**config.mk**
```make
export PLATFORM = ihp-sg13g2
export DESIGN_NAME = uart_mmio_ctrl_flat
export DESIGN_NICKNAME = d
export VERILOG_FILES = /design/src/rtl/uart_mmio_ctrl_pkg.sv /design/src/rtl/uart_mmio_ctrl_if.sv /design/src/rtl/uart_mmio_ctrl_byte_fifo.sv /design/src/rtl/uart_mmio_ctrl.sv /design/src/flat_wrapper.sv
export SDC_FILE = /design/constraint.sdc
export NUM_CORES = 1
export LEC_CHECK = 0
export BUFFER_PORTS_ARGS = -buffer_cell sg13g2_buf_2
export CAP_MARGIN = 20
export CORE_ASPECT_RATIO = 0.75
export CORE_MARGIN = 20
export CORE_UTILIZATION = 46
export DETAILED_ROUTE_END_ITERATION = 8
export PLACE_DENSITY = 0.73
export SLEW_MARGIN = 20
export SYNTH_ARGS = -nofsm -noshare
export SYNTH_HDL_FRONTEND = slang
export SYNTH_SLANG_ARGS = --single-unit
```
**constraint.sdc**
```tcl
create_clock -name clock_50MHZ -period 2.75 [get_ports clock_50MHZ]
set_input_delay 0.275 -clock clock_50MHZ [delete_from_list [all_inputs] [get_ports clock_50MHZ]]
set_output_delay 0.275 -clock clock_50MHZ [all_outputs]
set_load 0.05 [all_outputs]
```
**src/rtl/uart_mmio_ctrl_pkg.sv**
```systemverilog
// Shared definitions for the uart MMIO controller.
// Holds the register map codes, STATUS/CONTROL bit positions,
// the TX/RX state encodings and a helper that assembles the STATUS word.
package uart_mmio_defs;

    localparam logic [1:0] ADDR_DATA   = 2'd0;
    localparam logic [1:0] ADDR_STATUS = 2'd1;
    localparam logic [1:0] ADDR_CTRL   = 2'd2;
    localparam logic [1:0] ADDR_RSVD   = 2'd3;

    localparam int ST_RX_NONEMPTY = 0;
    localparam int ST_RX_FULL     = 1;
    localparam int ST_TX_EMPTY    = 2;
    localparam int ST_TX_FULL     = 3;
    localparam int ST_OVERRUN     = 4;
    localparam int ST_TX_ACTIVE   = 5;

    localparam int CTRL_RX_IE   = 0;
    localparam int CTRL_TX_IE   = 1;
    localparam int CTRL_OVR_CLR = 2;

    typedef enum logic [1:0] {
        T_IDLE  = 2'd0,
        T_WAITB = 2'd1,
        T_WAITD = 2'd2
    } txState_t;

    typedef enum logic {
        R_IDLE = 1'b0,
        R_CLR  = 1'b1
    } rxState_t;

    function automatic logic [31:0] packStatus(
        input logic rxNonEmpty,
        input logic rxFull,
        input logic txEmpty,
        input logic txFull,
        input logic overrun,
        input logic txActive
    );
        logic [31:0] s;
        s                 = '0;
        s[ST_RX_NONEMPTY] = rxNonEmpty;
        s[ST_RX_FULL]     = rxFull;
        s[ST_TX_EMPTY]    = txEmpty;
        s[ST_TX_FULL]     = txFull;
        s[ST_OVERRUN]     = overrun;
        s[ST_TX_ACTIVE]   = txActive;
        return s;
    endfunction

endpackage

```
**src/rtl/uart_mmio_ctrl_if.sv**
```systemverilog
// Data-memory bus view of the uart MMIO controller.
// The bus decoder (master) drives address, strobes and write data;
// the peripheral (slave) returns registered read data and its interrupt.
interface uart_mmio_ctrl_if;

    logic [1:0]  addr;
    logic        mem_write;
    logic        mem_read;
    logic [31:0] wdata;
    logic [31:0] rdata;
    logic        irq;

    modport master (
        output addr,
        output mem_write,
        output mem_read,
        output wdata,
        input  rdata,
        input  irq
    );

    modport slave (
        input  addr,
        input  mem_write,
        input  mem_read,
        input  wdata,
        output rdata,
        output irq
    );

endinterface

```
**src/rtl/uart_mmio_ctrl_byte_fifo.sv**
```systemverilog
// Small byte FIFO used for both the TX and RX paths.
// A pop on a full FIFO frees the slot, so a simultaneous push is accepted;
// a push on a full FIFO without a pop is dropped. The caller decides what
// a dropped push means (silent for TX, overrun for RX).
module byte_fifo
    import uart_mmio_defs::*;
#(
    parameter int FIFO_DEPTH = 4,
    parameter int PTR_W      = 2
) (
    input  logic       clock_50MHZ,
    input  logic       reset,
    input  logic       push,
    input  logic       pop,
    input  logic [7:0] din,
    output logic [7:0] dout,
    output logic       full,
    output logic       empty
);

    localparam logic [PTR_W:0]   DEPTH_CNT = (PTR_W + 1)'(FIFO_DEPTH);
    localparam logic [PTR_W:0]   CNT_ONE   = (PTR_W + 1)'(1);
    localparam logic [PTR_W-1:0] PTR_ONE   = PTR_W'(1);

    logic [7:0]       mem_q [FIFO_DEPTH];
    logic [PTR_W-1:0] wrPtr_q, wrPtr_d;
    logic [PTR_W-1:0] rdPtr_q, rdPtr_d;
    logic [PTR_W:0]   count_q, count_d;
    logic             pushEn;
    logic             popEn;

    assign full   = (count_q == DEPTH_CNT);
    assign empty  = (count_q == '0);
    assign popEn  = pop && !empty;
    assign pushEn = push && (!full || popEn);
    assign dout   = mem_q[rdPtr_q];

    // Next pointer and occupancy values; pointers wrap naturally at the depth.
    always_comb begin
        wrPtr_d = wrPtr_q;
        rdPtr_d = rdPtr_q;
        count_d = count_q;
        if (pushEn) begin
            wrPtr_d = wrPtr_q + PTR_ONE;
        end
        if (popEn) begin
            rdPtr_d = rdPtr_q + PTR_ONE;
        end
        if (pushEn && !popEn) begin
            count_d = count_q + CNT_ONE;
        end else if (popEn && !pushEn) begin
            count_d = count_q - CNT_ONE;
        end
    end

    // Pointer and count registers; reset empties the FIFO.
    always_ff @(posedge clock_50MHZ or posedge reset) begin
        if (reset) begin
            wrPtr_q <= '0;
            rdPtr_q <= '0;
            count_q <= '0;
        end else begin
            wrPtr_q <= wrPtr_d;
            rdPtr_q <= rdPtr_d;
            count_q <= count_d;
        end
    end

    // Storage array; contents need no reset since occupancy guards every read.
    always_ff @(posedge clock_50MHZ) begin
        if (pushEn) begin
            mem_q[wrPtr_q] <= din;
        end
    end

endmodule

```
**src/rtl/uart_mmio_ctrl.sv**
```systemverilog
// Memory-mapped uart front end for the MIPS32 core.
// CPU writes to DATA are queued and handed to the uart one byte at a time
// with a din/enable handshake gated by tx_busy. Received bytes flagged by
// rdy are captured into an RX FIFO and acknowledged with a rdy_clr pulse.
module uart_mmio_ctrl
    import uart_mmio_defs::*;
#(
    parameter int FIFO_DEPTH = 4,
    parameter int PTR_W      = 2
) (
    input  logic                  clock_50MHZ,
    input  logic                  reset,
    uart_mmio_ctrl_if.slave       bus,
    output logic [7:0]            uart_din,
    output logic                  uart_enable,
    input  logic                  uart_tx_busy,
    input  logic                  uart_rdy,
    input  logic [7:0]            uart_dout,
    output logic                  uart_rdy_clr
);

    txState_t    txState_q;
    rxState_t    rxState_q;
    logic [7:0]  uartDin_q;
    logic        uartEnable_q;
    logic        rdyClr_q;
    logic        overrun_q;
    logic        rxIe_q;
    logic        txIe_q;
    logic [31:0] rdata_q;
    logic [31:0] readWord_d;

    logic        rdAccess;
    logic        dataWrite;
    logic        dataRead;
    logic        ctrlWrite;

    logic        txPush;
    logic        txPop;
    logic [7:0]  txDout;
    logic        txFull;
    logic        txEmpty;
    logic        txActive;

    logic        rxPush;
    logic        rxPop;
    logic [7:0]  rxDout;
    logic        rxFull;
    logic        rxEmpty;
    logic        rxOverflow;

    logic        unusedWdata;

    assign unusedWdata = ^bus.wdata[31:8];

    assign rdAccess  = bus.mem_read && !bus.mem_write;
    assign dataWrite = bus.mem_write && (bus.addr == ADDR_DATA);
    assign dataRead  = rdAccess && (bus.addr == ADDR_DATA);
    assign ctrlWrite = bus.mem_write && (bus.addr == ADDR_CTRL);

    assign txPush   = dataWrite;
    assign txPop    = (txState_q == T_IDLE) && !txEmpty && !uart_tx_busy;
    assign txActive = (txState_q != T_IDLE);

    assign rxPush     = (rxState_q == R_IDLE) && uart_rdy;
    assign rxPop      = dataRead && !rxEmpty;
    assign rxOverflow = rxPush && rxFull && !rxPop;

    assign uart_din     = uartDin_q;
    assign uart_enable  = uartEnable_q;
    assign uart_rdy_clr = rdyClr_q;
    assign bus.rdata    = rdata_q;
    assign bus.irq      = (rxIe_q && !rxEmpty) || (txIe_q && txEmpty);

    byte_fifo #(
        .FIFO_DEPTH (FIFO_DEPTH),
        .PTR_W      (PTR_W)
    ) txFifo (
        .clock_50MHZ (clock_50MHZ),
        .reset       (reset),
        .push        (txPush),
        .pop         (txPop),
        .din         (bus.wdata[7:0]),
        .dout        (txDout),
        .full        (txFull),
        .empty       (txEmpty)
    );

    byte_fifo #(
        .FIFO_DEPTH (FIFO_DEPTH),
        .PTR_W      (PTR_W)
    ) rxFifo (
        .clock_50MHZ (clock_50MHZ),
        .reset       (reset),
        .push        (rxPush),
        .pop         (rxPop),
        .din         (uart_dout),
        .dout        (rxDout),
        .full        (rxFull),
        .empty       (rxEmpty)
    );

    // Read-data mux; a combined read+write or an unused address returns zero.
    always_comb begin
        readWord_d = '0;
        if (rdAccess) begin
            case (bus.addr)
                ADDR_DATA:   readWord_d = rxEmpty ? 32'd0 : {24'd0, rxDout};
                ADDR_STATUS: readWord_d = packStatus(!rxEmpty, rxFull, txEmpty,
                                                     txFull, overrun_q, txActive);
                ADDR_CTRL:   readWord_d = {30'd0, txIe_q, rxIe_q};
                ADDR_RSVD:   readWord_d = '0;
                default:     readWord_d = '0;
            endcase
        end
    end

    // Registered read data, presented the cycle after the read strobe.
    always_ff @(posedge clock_50MHZ or posedge reset) begin
        if (reset) begin
            rdata_q <= '0;
        end else begin
            rdata_q <= readWord_d;
        end
    end

    // Interrupt enables and the sticky overrun flag; a new overrun beats a clear.
    always_ff @(posedge clock_50MHZ or posedge reset) begin
        if (reset) begin
            rxIe_q    <= 1'b0;
            txIe_q    <= 1'b0;
            overrun_q <= 1'b0;
        end else begin
            if (ctrlWrite) begin
                rxIe_q <= bus.wdata[CTRL_RX_IE];
                txIe_q <= bus.wdata[CTRL_TX_IE];
            end
            if (rxOverflow) begin
                overrun_q <= 1'b1;
            end else if (ctrlWrite && bus.wdata[CTRL_OVR_CLR]) begin
                overrun_q <= 1'b0;
            end
        end
    end

    // TX sequencer: launch one byte, then track the uart's busy rise and fall.
    always_ff @(posedge clock_50MHZ or posedge reset) begin
        if (reset) begin
            txState_q    <= T_IDLE;
            uartDin_q    <= '0;
            uartEnable_q <= 1'b0;
        end else begin
            uartEnable_q <= 1'b0;
            case (txState_q)
                T_IDLE: begin
                    if (txPop) begin
                        uartDin_q    <= txDout;
                        uartEnable_q <= 1'b1;
                        txState_q    <= T_WAITB;
                    end
                end
                T_WAITB: begin
                    if (uart_tx_busy) begin
                        txState_q <= T_WAITD;
                    end
                end
                T_WAITD: begin
                    if (!uart_tx_busy) begin
                        txState_q <= T_IDLE;
                    end
                end
                default: txState_q <= T_IDLE;
            endcase
        end
    end

    // RX sequencer: capture once per rdy, acknowledge, then wait for rdy to drop.
    always_ff @(posedge clock_50MHZ or posedge reset) begin
        if (reset) begin
            rxState_q <= R_IDLE;
            rdyClr_q  <= 1'b0;
        end else begin
            rdyClr_q <= 1'b0;
            case (rxState_q)
                R_IDLE: begin
                    if (uart_rdy) begin
                        rdyClr_q  <= 1'b1;
                        rxState_q <= R_CLR;
                    end
                end
                R_CLR: begin
                    if (!uart_rdy) begin
                        rxState_q <= R_IDLE;
                    end
                end
                default: rxState_q <= R_IDLE;
            endcase
        end
    end

endmodule

```
**src/flat_wrapper.sv**
```systemverilog
// flat-port wrapper written by rule: the top's interface ports become plain ports
module uart_mmio_ctrl_flat import uart_mmio_defs::*;
#(
    parameter int FIFO_DEPTH = 4,
    parameter int PTR_W      = 2
)
  (clock_50MHZ, reset, uart_din, uart_enable, uart_tx_busy, uart_rdy, uart_dout, uart_rdy_clr, bus_addr, bus_mem_write, bus_mem_read, bus_wdata, bus_rdata, bus_irq);
  uart_mmio_ctrl_if bus_i ();
  input  logic clock_50MHZ;
  input  logic reset;
  output logic [7:0] uart_din;
  output logic uart_enable;
  input  logic uart_tx_busy;
  input  logic uart_rdy;
  input  logic [7:0] uart_dout;
  output logic uart_rdy_clr;
  input wire logic [$bits(bus_i.addr)-1:0] bus_addr;
  input wire logic [$bits(bus_i.mem_write)-1:0] bus_mem_write;
  input wire logic [$bits(bus_i.mem_read)-1:0] bus_mem_read;
  input wire logic [$bits(bus_i.wdata)-1:0] bus_wdata;
  output wire logic [$bits(bus_i.rdata)-1:0] bus_rdata;
  output wire logic [$bits(bus_i.irq)-1:0] bus_irq;
  assign bus_i.addr = bus_addr;
  assign bus_i.mem_write = bus_mem_write;
  assign bus_i.mem_read = bus_mem_read;
  assign bus_i.wdata = bus_wdata;
  assign bus_rdata = bus_i.rdata;
  assign bus_irq = bus_i.irq;
  uart_mmio_ctrl #(.FIFO_DEPTH(FIFO_DEPTH), .PTR_W(PTR_W)) u_core (.clock_50MHZ(clock_50MHZ), .reset(reset), .bus(bus_i), .uart_din(uart_din), .uart_enable(uart_enable), .uart_tx_busy(uart_tx_busy), .uart_rdy(uart_rdy), .uart_dout(uart_dout), .uart_rdy_clr(uart_rdy_clr));
endmodule
```
==> results.yml, run 1 <==
placed_design:
  gp_congestion: 0.543
  io_buffer_count: 42
  hpwl_um: 9990
sta:
  drv_fanout: 1
  period_share: 0.555
  slew_headroom: 0.769
  layout_min_cycle_time_ns: 1.53
  tightest_slew_ns: 0.580
  hold_viol: 0
  tns_ns: 0
  rsz0062_at_grt: "false"
  hold_ws_ns: 0.0771
  finClkSkew_ns: 0.00718
  slew_violations: 0
  setup-violations-final: 0
  fmax_mhz: 655
routing:
  top_layer_used: "Metal4"
  routedWlPerCell_um: 27.5
  wl_metal2_um: 6860
  vias_per_cell: 5.60
  wl_metal4_um: 144
  wl_metal3_um: 6120
  drc: 0
  drt_iter0_markers: 91
  vias: 2670
  wl_um: 13100
  drt_pass1_iterations: 4
  drtAntennaViolNets: 0
floorplan:
  die_h_um: 157
  rows: 30
  io_pins: 91
  fp.dieW_um: 195
  dieArea_sq_um: 30600
  start_util: 0.474
  tap_cells: 0
  coreArea_sq_um: 17600
critical_path:
  cp_top_family: "simple AND/OR/NAND/NOR gates"
  crit_slowest_cell: "nand3b_1"
  r2r_end: "u_core.rxFifo.mem_q[0][4]"
  cp.arrival_ns: 1.69
  cp-end-kind: "register"
  reg2reg_depth: 5
  worstSetupPathType: "reg2reg"
  crit_chain: "nor2_1, nand2_1, o21ai_1, nand3b_1, mux2_1"
  reg2reg_setup_slack_ns: 1.22
  path_max_fanout: 8
  required_ns: 2.92
  max_stage_delay_ns: 0.54
  rr_startpoint: "u_core.rxFifo.count_q[1]"
  worst-path-buf-inv: 0
  start_kind: "register"
run:
  max_cap_violations: 0
global_route:
  grt_max_degree: 17
  grt_usage: 0.0593
  grt_pass1_vias: 3032
  grt_pass1_wl_um: 20200
  grt_overflow: 0
  antenna_found_initial: 0
finish:
  drive_gt1_frac: 0.149
  areaGrowthSynthToFinish_pct: 19.7
  fill_cells: 893
  layout.nets: 517
  diodes: 0
synth:
  synth.most_common_cell: "dfrbpq_1"
  yosysSeqAreaShare: 0.599
  ys_warn_count: 1
  synth-seq-cells: 102
  synth.avg_cell_area_sq_um: 24.4
  syn_area_sq_um: 8340
  ys.flop_type: "dfrbpq_1"
  synthTopCellsByArea: "dfrbpq_1, mux2_1, mux4_1"
  synth_top_area_share: 0.599
  yosys-top-cells-count: "dfrbpq_1, mux2_1, buf_1"
  synth_cell_types: 32
  synthCells: 342
  synth_top_cell_by_area: "dfrbpq_1"
cts:
  cts_hold_buf: 0
  cts_buffers: 17
  cts.path.max_buffers: 2
  cts_setup_buffers: 0
  cts_resized: 0
  root_buffer: "buf_8"
  clk_latency_ns: 0.29
  cts_tree: "done"
  htree_levels: 4
  cts_num_sinks: 102
  clk_pin_slew_worst_paths_ns: 0.03
run_status:
  violations: "max-fanout violations"
  status: "finished with violations"
worst_hold_path:
  min_path_type: "in2reg"
  hold_path_end: "u_core.rxState_q"
  min-delay-start: "uart_rdy"
  whs_path_depth: 1
power:
  powerDensity_nw_per_um2: 575
  ir_drop_uv: 5950
  cellLeakagePower_nw: 542
cells by family after synthesis:
kind of cell / count (synthesis) / synth area share
xor gates and xnor gates: 11 / 0.0192
muxes: 90 / 0.234
AOI/OAI and AO/OA: 28 / 0.0322
other: 2 / 0.00174
buffers and inverters: 45 / 0.0385
DFF: 102 / 0.599
and+or+nand+nor: 64 / 0.0749
metal layers:
layer,GRT usage,up-vias
Metal1,-,1464
Metal2,0.145,1184
Metal3,0.0977,22
Metal4,0,0
Metal5,0,-
cells in the final DEF (no fill, tap or decap), types with 13 or more instances in the layout:
master,instances
buf_16,16
inv_1,23
nand2_1,13
tiehi,64
o21ai_1,16
mux4_1,16
tielo,24
dfrbpq_1,102
buf_2,42
mux2_1,74
flip-flops by register name, summed over array words and instances, names as in the netlist:
register and cells:
u_core.bus.rdata 8, u_core.overrun_q 1, u_core.rxFifo.count_q 3, u_core.rxFifo.mem_q 32, u_core.rxFifo.rdPtr_q 2, u_core.rxFifo.wrPtr_q 2, u_core.rxIe_q 1, u_core.rxState_q 1
u_core.txFifo.count_q 3, u_core.txFifo.mem_q 32, u_core.txFifo.rdPtr_q 2, u_core.txFifo.wrPtr_q 2, u_core.txIe_q 1, u_core.txState_q 2, u_core.uart_din 8, u_core.uart_enable 1
u_core.uart_rdy_clr 1
how the worst max path moves through the flow:
stage / start / end / slack (ns) / cells after the start
5_1_grt: u_core.rxFifo.count_q[1] / u_core.rxFifo.mem_q[0][4] / 1.09 / 5
6_report: u_core.rxFifo.count_q[1] / u_core.rxFifo.mem_q[0][4] / 1.22 / 5
2_1_floorplan: bus_addr[0] / u_core.rxFifo.mem_q[3][0] / 1.57 / 6
3_3_place_gp: bus_mem_write / u_core.rxFifo.mem_q[0][3] / 1.04 / 6
4_1_cts: u_core.rxFifo.count_q[1] / u_core.rxFifo.mem_q[0][4] / 1.22 / 5
3_5_place_dp: bus_mem_write / u_core.rxFifo.mem_q[0][4] / 1.03 / 6
per-stage QoR:
stage | power, mW | setup slack [ns] | cell area, sq um | utilization | std cells
3_5_place_dp | 4.45 | 1.03 | 9180 | 0.522 | 450
6_report | 5.74 | 1.22 | 9980 | 0.568 | 477
3_3_place_gp | 4.39 | 1.04 | 9180 | 0.522 | 450
5_1_grt | 5.96 | 1.09 | 9980 | 0.568 | 477
4_1_cts | 5.77 | 1.22 | 9980 | 0.568 | 477
2_1_floorplan | 4.15 | 1.57 | 8960 | - | 428
layout make-up:
type / instances / area [sq um] / area share
clock buffers: 17 / 749 / 0.0751
repair buffers: 54 / 468 / 0.0469
flip-flops and latches: 102 / 5000 / 0.501
tie cells: 88 / 639 / 0.0640
inverters: 13 / 70.8 / 0.00709
clock inverters: 10 / 54.4 / 0.00545
multi-input cells: 193 / 3000 / 0.301
where the power goes:
| part | switching, mW | internal (mW) |
|---|---|---|
| clock | 0.429 | 0.881 |
| combinational | 0.546 | 0.714 |
| sequential | 0.272 | 2.89 |
| total | 1.25 | 4.49 |
Power figures use the tool's default switching activity.
==> run 2, diff against run 1 <==
- PLACE_DENSITY: 0.73 -> 0.75
- clock period: 2.75 -> 1.3 ns (I/O delays scaled with it)
==> results.yml, run 2 (synthesis gave the netlist of run 1 again) <==
finish:
  areaGrowthSynthToFinish_pct: 23.5
  drive_gt1_frac: 0.173
  diodes: 0
  top_regs: "u_core.rxFifo.mem_q: 32 flops, u_core.txFifo.mem_q: 32 flops"
  fill_cells: 837
  final_common_cell: "dfrbpq_1"
  layout.nets: 543
  seq_area_sq_um: 5000
  multi_input_area_sq_um: 3030
  layout_common_cells: "dfrbpq_1, mux2_1, tiehi, buf_2, tielo"
routing:
  vias: 2829
  drc: 0
  drt_iter0_markers: 122
  drtAntennaViolNets: 0
  vias_per_cell: 5.62
  drt_pass1_iterations: 4
  wl_um: 13600
  routedWlPerCell_um: 27.1
cts:
  cts_buffers: 17
  root_buffer: "buf_8"
  cts_num_sinks: 102
  clk_pin_slew_worst_paths_ns: 0.03
  htree_levels: 4
  cts.path.max_buffers: 2
  clk_latency_ns: 0.29
  cts_tree: "done"
power:
  switchingPower_mw: 2.68
  p_total_mw: 12.3
  intPower_mw: 9.57
  p_sw_frac: 0.219
  combPwrFrac: 0.226
  ir_drop_uv: 7780
  power_frac_clock: 0.227
  powerDensity_nw_per_um2: 1190
  p_seq_frac: 0.547
  cellLeakagePower_nw: 535
run_status:
  status: "finished with violations"
  violations: "max-fanout violations"
floorplan:
  tap_cells: 0
  fp.dieW_um: 195
  dieArea_sq_um: 30600
  coreArea_sq_um: 17600
  die_h_um: 157
  start_util: 0.474
  rows: 30
  io_pins: 91
critical_path:
  crit_chain: "buf_1, nor3_2, inv_1, a22oi_1, inv_1, buf_2"
  path_common_cell: "inv_1"
  crit_slowest_cell: "dfrbpq_1"
  cp_top_family: "buffers and inverters"
  cp.arrival_ns: 1.10
  worstSetupPathType: "reg2out"
  required_ns: 1.17
  path_max_fanout: 6
  max_stage_delay_ns: 0.18
  start_kind: "register"
  worst-path-buf-inv: 4
  cp-end-kind: "output port"
global_route:
  grt_overflow: 0
  antenna_found_initial: 0
  grt_pass1_wl_um: 21400
  grt_max_degree: 17
  grt_usage: 0.0620
  grt_pass1_vias: 3138
placed_design:
  gp_congestion: 0.536
  dpl_worst_slack_ns: -0.0498
  hpwl_um: 10400
  io_buffer_count: 42
sta:
  period_share: 0.946
  drv_fanout: 1
  finClkSkew_ns: 0.00526
  rsz0062_at_grt: "false"
  slew_violations: 0
  slew_headroom: 0.881
  hold_viol: 0
  tightest_slew_ns: 0.298
  layout_min_cycle_time_ns: 1.23
  fmax_mhz: 813
  setup-violations-final: 0
  final.setup.worst_slack_ns: 0.0700
run:
  max_cap_violations: 0
worst_hold_path:
  min_path_type: "in2reg"
-- run 2: changes by cell type in the layout (fill, tap and decap cells not counted) --
| cell | change |
|---|---|
| buf_1 | +11 |
| nor3_1 | -3 |
| buf_8 | +2 |
| buf_4 | +6 |
| nor3_2 | +3 |
| dlygate4sd3_1 | +2 |
| buf_2 | +5 |
-- run 2: through the flow --
stage	hold WS [ns]	util	setup TNS [ns]	cells	instance area [sq um]
final	0.0528	0.586	0	503	10300
after global routing	0.0347	0.586	0	503	10300
after CTS	0.0416	0.583	0	502	10300
after detailed placement	0.230	0.535	-0.342	473	9410
after global placement	0.230	0.535	-0.317	473	9410
after floorplan	0.162	-	0	428	8960
-- run 2: path summary, 6_finish.rpt --
kind	startpoint	end	slack, ns	cells past startpoint
max in group asynchronous	reset	u_core.bus.rdata[0]	0.81	4
worst max-delay path	u_core.rxFifo.count_q[0]	bus_irq	0.07	6
worst min-delay path	uart_dout[6]	u_core.rxFifo.mem_q[0][6]	0.05	2
min in group asynchronous	reset	u_core.txFifo.wrPtr_q[0]	0.07	2
worst min register to register	u_core.rxFifo.wrPtr_q[0]	u_core.rxFifo.wrPtr_q[0]	0.32	1
worst max register to register	u_core.rxFifo.count_q[0]	u_core.rxFifo.mem_q[3][7]	0.10	7
-- run 2: metal layers --
metal,vias to the layer above,routed length (um),global-route usage
Metal1,1512,-,-
Metal2,1284,7050,0.148
Metal3,33,6470,0.105
Metal4,0,109,0
Metal5,-,0,0
-- run 2: worst reg2reg max path, stage by stage, from the launching register on --
cell	delay, ns
dfrbpq_1	0.18
nor2_1	0.09
nand2_1	0.11
o21ai_1	0.17
buf_2	0.16
nor3_2	0.06
buf_1	0.15
mux2_1	0.17
-- run 2: power by group through the flow --
stage	Sequential, mW	Clock (mW)	Combinational [mW]
after global placement	6.70	0	2.67
after global routing	6.83	2.93	2.99
after detailed placement	6.75	0	2.73
after floorplan	6.74	0	2.03
final	6.70	2.79	2.77
after CTS	6.71	2.82	2.76
-- run 2: timing repair --
action / in CTS / in global routing
gates resized for setup: 1 / 4
hold buffers: 2 / 0
setup buffers: 0 / 1
pin swaps: 0 / 1
endpoints found under the setup margin: 1 / 24
endpoints found under the hold margin: 2 / 0
-- run 2: cell type report --
type | instances | share of cell area
inverter | 13 | 0.00687
clock inverter | 10 | 0.00529
timing repair buffer | 80 | 0.0738
sequential | 102 | 0.485
clock buffer | 17 | 0.0728
tie | 88 | 0.0620
multi-input combinational | 193 | 0.294
